$ cat src/rtl/ace_line_ctrl.sv
// Direct-mapped ACE-style line controller: NP/SC/E/M/SM lines,
// AXI master for fills, write-through and victim write-back, plus snoop port.
module ace_line_ctrl #(
  parameter int LINES  = 16,
  parameter int ADDR_W = 32,
  parameter int DATA_W = 32
) (
  input  logic                  clk,
  input  logic                  rst_n,
  input  logic                  cpu_req_valid,
  output logic                  cpu_req_ready,
  input  logic                  cpu_we,
  input  logic [ADDR_W-1:0]     cpu_addr,
  input  logic [DATA_W-1:0]     cpu_wdata,
  output logic                  cpu_done,
  output logic [DATA_W-1:0]     cpu_rdata,
  output logic [ADDR_W-1:0]     araddr,
  output logic                  arvalid,
  input  logic                  arready,
  input  logic [DATA_W-1:0]     rdata,
  input  logic                  rvalid,
  output logic                  rready,
  output logic [ADDR_W-1:0]     awaddr,
  output logic                  awvalid,
  input  logic                  awready,
  output logic [DATA_W-1:0]     wdata,
  output logic                  wvalid,
  input  logic                  wready,
  input  logic                  bvalid,
  output logic                  bready,
  input  logic                  shared_in,
  input  logic                  snp_valid,
  output logic                  snp_ready,
  input  logic [ADDR_W-1:0]     snp_addr,
  input  logic                  snp_inv,
  output logic                  snp_resp_valid,
  output logic                  snp_hit,
  output logic                  snp_dirty,
  output logic [DATA_W-1:0]     snp_data,
  output logic [3*LINES-1:0]    line_state
);

  localparam int OFF = $clog2(DATA_W / 8);
  localparam int IDX = $clog2(LINES);
  localparam int TW  = ADDR_W - OFF - IDX;
  localparam logic [ADDR_W-1:0] AMASK = ~ADDR_W'((1 << OFF) - 1);

  typedef enum logic [2:0] {
    L_NP = 3'd0,
    L_SC = 3'd1,
    L_M  = 3'd2,
    L_SM = 3'd3,
    L_E  = 3'd4
  } lst_t;

  typedef enum logic [2:0] {
    IDLE, WB_ADDR, WB_RESP, RD_ADDR,
    RD_DATA, WT_ADDR, WT_RESP, DONE
  } fsm_t;

  fsm_t cs, ns;

  lst_t             st    [LINES];
  logic [TW-1:0]    tag_q [LINES];
  logic [DATA_W-1:0] dat_q [LINES];

  logic [ADDR_W-1:0] req_addr, aw_q;
  logic [DATA_W-1:0] req_wdata, wd_q;
  logic              req_we;
  logic              aw_ok, w_ok;

  logic [IDX-1:0] c_idx, s_idx, r_idx;
  logic [TW-1:0]  c_tag, s_tag, r_tag;
  lst_t           c_st, s_st;
  logic           c_hit, c_dirty, c_own, s_hit;
  logic           cpu_hs, snp_hs;
  logic           aw_hs, w_hs, ar_hs, r_hs, b_hs;
  logic           addr_st, both;
  logic           unused_snp;

  function automatic logic [ADDR_W-1:0] laddr(
    input logic [TW-1:0]  t,
    input logic [IDX-1:0] i
  );
    return ADDR_W'({t, i}) << OFF;
  endfunction

  assign c_idx = cpu_addr[OFF +: IDX];
  assign c_tag = cpu_addr[OFF+IDX +: TW];
  assign s_idx = snp_addr[OFF +: IDX];
  assign s_tag = snp_addr[OFF+IDX +: TW];
  assign r_idx = req_addr[OFF +: IDX];
  assign r_tag = req_addr[OFF+IDX +: TW];
  assign unused_snp = |(snp_addr & ~AMASK);

  assign c_st    = st[c_idx];
  assign s_st    = st[s_idx];
  assign c_hit   = (c_st != L_NP) && (tag_q[c_idx] == c_tag);
  assign s_hit   = (s_st != L_NP) && (tag_q[s_idx] == s_tag);
  assign c_dirty = (c_st == L_M) || (c_st == L_SM);
  assign c_own   = (c_st == L_M) || (c_st == L_E);

  assign snp_ready     = (cs == IDLE);
  assign cpu_req_ready = (cs == IDLE) && !snp_valid;
  assign snp_hs        = snp_valid && snp_ready;
  assign cpu_hs        = cpu_req_valid && cpu_req_ready;

  assign addr_st  = (cs == WB_ADDR) || (cs == WT_ADDR);
  assign arvalid  = (cs == RD_ADDR);
  assign awvalid  = addr_st && !aw_ok;
  assign wvalid   = addr_st && !w_ok;
  assign rready   = (cs == RD_DATA);
  assign bready   = (cs == WB_RESP) || (cs == WT_RESP);
  assign cpu_done = (cs == DONE);
  assign araddr   = req_addr & AMASK;
  assign awaddr   = aw_q;
  assign wdata    = wd_q;

  assign ar_hs = arvalid && arready;
  assign r_hs  = rvalid && rready;
  assign aw_hs = awvalid && awready;
  assign w_hs  = wvalid && wready;
  assign b_hs  = bvalid && bready;
  assign both  = (aw_ok || aw_hs) && (w_ok || w_hs);

  always_comb begin
    line_state = '0;
    for (int i = 0; i < LINES; i++)
      line_state[3*i +: 3] = st[i];
  end

  always_comb begin
    ns = cs;
    unique case (cs)
      IDLE: if (cpu_hs) begin
        unique case (1'b1)
          c_hit && (!cpu_we || c_own):   ns = DONE;
          c_hit && cpu_we && !c_own:     ns = WT_ADDR;
          !c_hit && c_dirty:             ns = WB_ADDR;
          !c_hit && !c_dirty && cpu_we:  ns = WT_ADDR;
          default:                       ns = RD_ADDR;
        endcase
      end
      WB_ADDR: if (both) ns = WB_RESP;
      WB_RESP: if (b_hs) ns = req_we ? WT_ADDR : RD_ADDR;
      RD_ADDR: if (ar_hs) ns = RD_DATA;
      RD_DATA: if (r_hs) ns = DONE;
      WT_ADDR: if (both) ns = WT_RESP;
      WT_RESP: if (b_hs) ns = DONE;
      DONE:    ns = IDLE;
      default: ns = IDLE;
    endcase
  end

  always_ff @(posedge clk or negedge rst_n) begin
    if (!rst_n) begin
      cs             <= IDLE;
      req_addr       <= '0;
      req_we         <= 1'b0;
      req_wdata      <= '0;
      aw_q           <= '0;
      wd_q           <= '0;
      aw_ok          <= 1'b0;
      w_ok           <= 1'b0;
      cpu_rdata      <= '0;
      snp_resp_valid <= 1'b0;
      snp_hit        <= 1'b0;
      snp_dirty      <= 1'b0;
      snp_data       <= '0;
      for (int i = 0; i < LINES; i++)
        st[i] <= L_NP;
    end else begin
      cs             <= ns;
      snp_resp_valid <= 1'b0;
      if (addr_st && !both) begin
        aw_ok <= aw_ok || aw_hs;
        w_ok  <= w_ok || w_hs;
      end else begin
        aw_ok <= 1'b0;
        w_ok  <= 1'b0;
      end
      unique case (cs)
        IDLE: begin
          if (snp_hs) begin
            snp_resp_valid <= 1'b1;
            snp_hit        <= s_hit;
            snp_dirty      <= s_hit && (s_st == L_M || s_st == L_SM);
            snp_data       <= s_hit ? dat_q[s_idx] : '0;
            if (s_hit) begin
              if (snp_inv)          st[s_idx] <= L_NP;
              else if (s_st == L_M) st[s_idx] <= L_SM;
              else if (s_st == L_E) st[s_idx] <= L_SC;
            end
          end else if (cpu_hs) begin
            req_addr  <= cpu_addr;
            req_we    <= cpu_we;
            req_wdata <= cpu_wdata;
            if (c_hit && !cpu_we)
              cpu_rdata <= dat_q[c_idx];
            if (c_hit && cpu_we && c_own)
              st[c_idx] <= L_M;
            // victim write-back takes precedence over the new request
            if (!c_hit && c_dirty) begin
              aw_q <= laddr(tag_q[c_idx], c_idx);
              wd_q <= dat_q[c_idx];
            end else begin
              aw_q <= cpu_addr & AMASK;
              wd_q <= cpu_wdata;
            end
          end
        end
        WB_RESP: if (b_hs) begin
          st[r_idx] <= L_NP;
          aw_q      <= req_addr & AMASK;
          wd_q      <= req_wdata;
        end
        RD_DATA: if (r_hs) begin
          st[r_idx] <= shared_in ? L_SC : L_E;
          cpu_rdata <= rdata;
        end
        WT_RESP: if (b_hs)
          st[r_idx] <= shared_in ? L_SM : L_M;
        default: ;
      endcase
    end
  end

  always_ff @(posedge clk) begin
    if (cs == IDLE && cpu_hs && c_hit && cpu_we && c_own)
      dat_q[c_idx] <= cpu_wdata;
    if (cs == RD_DATA && r_hs) begin
      dat_q[r_idx] <= rdata;
      tag_q[r_idx] <= r_tag;
    end
    if (cs == WT_RESP && b_hs) begin
      dat_q[r_idx] <= req_wdata;
      tag_q[r_idx] <= r_tag;
    end
  end

endmodule

$ cat config.mk
export PLATFORM = ihp-sg13g2
export DESIGN_NAME = ace_line_ctrl
export DESIGN_NICKNAME = d
export VERILOG_FILES = /design/src/rtl/ace_line_ctrl.sv
export SDC_FILE = /design/constraint.sdc
export NUM_CORES = 2
export LEC_CHECK = 0
export BUFFER_PORTS_ARGS = -buffer_cell sg13g2_buf_2
export CORE_MARGIN = 18
export CORE_UTILIZATION = 39
export CTS_CLUSTER_DIAMETER = 50
export DETAILED_ROUTE_END_ITERATION = 16
export PLACE_DENSITY_LB_ADDON = 0.15
export REMOVE_ABC_BUFFERS = 1
export SETUP_SLACK_MARGIN = 0.3
export SYNTH_ARGS = -nofsm -noshare
export SYNTH_HDL_FRONTEND = slang
export SYNTH_SLANG_ARGS = --single-unit
$ cat constraint.sdc
create_clock -name clk -period 6.8 [get_ports clk]
set_input_delay 0.34 -clock clk [delete_from_list [all_inputs] [get_ports clk]]
set_output_delay 0.34 -clock clk [all_outputs]
set_load 0.01 [all_outputs]
==> flow_summary_export.csv <==
group,metric,value,unit
run_status,status,"finished with violations",
run_status,violations,"max-fanout violations",
detailed_routing,first_iter_violations,2420,
setup_path,worst_setup_path_end_kind,"register",
detailed_routing,ant_nets,0,
floorplanning,die_x,589,um
power_and_ir_drop,power_leakage,11.1,uW
global_routing,grt_pass1_vias,46889,
job,cap_violations,0,
synthesis,synth_top_area_frac,0.481,
clock_network,htree_levels,6,
setup_path,critPathArrivalTime,5.21,ns
setup_path,cp_max_fo,8,
floorplanning,initial_core_util,0.391,
timing,period_share,0.719,
synthesis,yosysUniqueCellTypes,40,
clock_network,cts_resized,0,
global_routing,grt_remaining_overflow,0,
synthesis,yosysTopAreaCell,"dfrbpq_1",
setup_path,required,7.12,ns
floorplanning,row_count,146,
finish,most-common-layout-cells,"1,207 x mux2_1, 1,173 x dfrbpq_1, 928 x tiehi",
timing,relSlewSlack,0.566,
place,gp_congestion,0.509,
clock_network,cts_buffer_depth,4,
clock_network,cts_buffers,316,
floorplanning,core,0.305,mm^2
detailed_routing,drt-vias-per-instance,6.52,
global_routing,grt_max_degree,17,
synthesis,synth_area,0.119,mm^2
finish,nNetsFinal,6630,
worst_hold_path,min_path_type,"in2reg",
synthesis,syn_avg_cell_area,25.1,um^2
floorplanning,dieArea,0.347,mm^2
finish,mostFrequentLayoutCell,"mux2_1",
synthesis,yosysSeqAreaShare,0.481,
place,dp_hpwl,226000,um
global_routing,antenna_found_initial,6,
detailed_routing,routedWlPerCell,44.2,um
floorplanning,pin_count,359,
timing,tns,0,ns
global_routing,gr-usage-metal3,0.177,
timing,worstMarginPinSlew,1.09,ns
timing,rsz0062_at_grt,"false",
setup_path,criticalPathCategory,"in2reg",
detailed_routing,post-route-drc-count,0,
timing,drv_slew,0,
clock_network,cts_num_sinks,1173,
synthesis,ys_top_cells_by_area,"dfrbpq_1 48%, mux2_1 18%, mux4_1 17%",
synthesis,synthFlopType,"dfrbpq_1",
floorplanning,tap_cells,0,
timing,hold_violations,0,
clock_network,root_buffer,"buf_16",
synthesis,ys_seq_elements,1173,
place,io_buffers,350,
floorplanning,die_y,589,um
timing,drv_fanout,2,
global_routing,grt_busiest_layer,"Metal2",
power_and_ir_drop,power.density,216,mW/mm^2
timing,fmaxAchievable,204,MHz
global_routing,use_metal4,0.00256,
timing,finalSetupViolations,0,
detailed_routing,vias,43404,
global_routing,metal2_usage,0.254,
clock_network,clock_latency,0.44,ns
detailed_routing,routed_wl,294000,um
timing,fin_crit,4.89,ns
global_routing,grt_pass1_wl,415000,um
finish,area_growth,21.6,%
global_routing,grt_use_total,0.107,
clock_network,cts_tree,"built",
synthesis,yosysWarnings,1,
timing,skew,0.0184,ns
clock_network,cts.clk_slew.worst_paths,0.02,ns
synthesis,syn_inst,4756,
power_and_ir_drop,ir_drop,7.26,mV
finish,drive_gt1_frac,0.129,
detailed_routing,dr.pass1.iters,5,
power_and_ir_drop,p_total,31300,uW
setup_path,crit_path_start_kind,"primary input",
-- worst paths after layout --
path                               start              to  slack [ns]  cells after the start
max                          cpu_addr[4]    dat_q[8][28]        1.91                     18
min                        cpu_wdata[17]   req_wdata[17]        0.13                      2
max reg2reg                tag_q[15][23]    dat_q[8][28]        2.65                     14
min reg2reg                   awaddr[17]      awaddr[17]        0.28                      2
max in group asynchronous          rst_n    snp_data[30]        5.04                      6
min in group asynchronous          rst_n  line_state[15]        0.30                      1
-- worst max-delay path, stage by stage --
cell      delay (ns)
buf_2           0.21
buf_2           0.28
buf_1           0.29
buf_2           0.26
mux4_1          0.20
a22oi_1         0.25
a21oi_1         0.15
nor4_2          0.44
nand4_1         0.25
a221oi_1        0.14
nand4_1         0.59
buf_1           0.27
nor4_2          0.17
a21o_1          0.32
nand2_2         0.34
buf_2           0.27
buf_1           0.23
mux2_1          0.18
-- registers in the layout (all words and copies together) (netlist names) --
register and count:
wdata 32, req_addr 30, cpu_rdata 32, req_wdata 32, snp_hit 1, snp_resp_valid 1
line_state 48, req_we 1, snp_dirty 1, snp_data 32, dat_q 512, aw_ok 1
w_ok 1, awaddr 30, tag_q 416, cs 3
-- what timing repair did --
| action | in CTS | in global routing |
|---|---|---|
| hold buffers | 35 | 1 |
| endpoints found under the hold margin | 34 | 1 |
| endpoints found under the setup margin | 0 | 0 |
| setup buffers | 0 | 0 |
-- where the power goes --
group          switching [uW]  total, uW  internal [uW]
logic                    2960       6210           3250
clock network            3080      11200           8090
registers                1240      13900          12700
-- logic make-up (layout without fill, tap and decap cells) --
logic type | after synthesis | count (layout) | share of synthesized area
xor gates and xnor gates | 86 | 86 | 0.0105
AOI/OAI and AO/OA | 530 | 530 | 0.0447
buffers and inverters | 613 | 1588 | 0.0650
other | 2 | 933 | 0.000122
DFF | 1173 | 1173 | 0.481
and+or+nand+nor | 607 | 607 | 0.0430
muxes | 1745 | 1745 | 0.355
-- through the flow --
| step | setup WS [ns] | instances | hold slack (ns) | instance area [um^2] | util |
|---|---|---|---|---|---|
| after global routing | 1.65 | 6661 | 0.00215 | 145000 | 0.475 |
| final | 1.91 | 6662 | 0.126 | 145000 | 0.475 |
| after detailed placement | 1.36 | 6136 | 0.275 | 127000 | 0.415 |
| after CTS | 1.91 | 6660 | 0.00243 | 145000 | 0.475 |
| after floorplan | 0.513 | 5124 | 0.252 | 119000 | - |
| after global placement | 1.38 | 6136 | 0.266 | 127000 | 0.415 |
-- layer usage --
metal,routed length [um],vias up,share of wire
Metal3,133000,654,0.45
Metal5,80,-,0.00027
Metal2,156000,20738,0.53
Metal1,-,22005,-
Metal4,5530,7,0.019
-- area by class of cell --
| type | count | area [um^2] |
|---|---|---|
| fill | 16705 | 160000 |
| sequential | 1173 | 57500 |
| multi-input combinational | 2968 | 54100 |
| clock buffer | 390 | 17100 |
| timing repair buffer | 1048 | 8660 |
| tie | 932 | 6760 |
| clock inverter | 99 | 735 |
| inverter | 51 | 281 |
| antenna | 1 | 5.44 |
-- Yosys cell counts (2+ instances only) --
cell type  count
nand2b_1      24
mux4_1       538
nand2_1      204
nor4_1        14
nand3b_1       9
and3_1         4
nor2b_2        3
nor4_2         6
buf_8         75
a221oi_1      63
and4_1         3
dfrbpq_1    1173
and2_1        22
mux2_1      1207
buf_2         95
a21oi_1      107
buf_1        278
buf_16        38
xnor2_1       57
nand3_1       19
nand2_2       16
nor2_1       135
o21ai_1      284
nand4_1       13
inv_1         49
a21o_1        22
buf_4         76
nor3_1        41
or2_1         11
or3_1          2
a22oi_1       52
inv_2          2
nor2b_1       79
xor2_1        29
(Power assumes the default switching activity.)
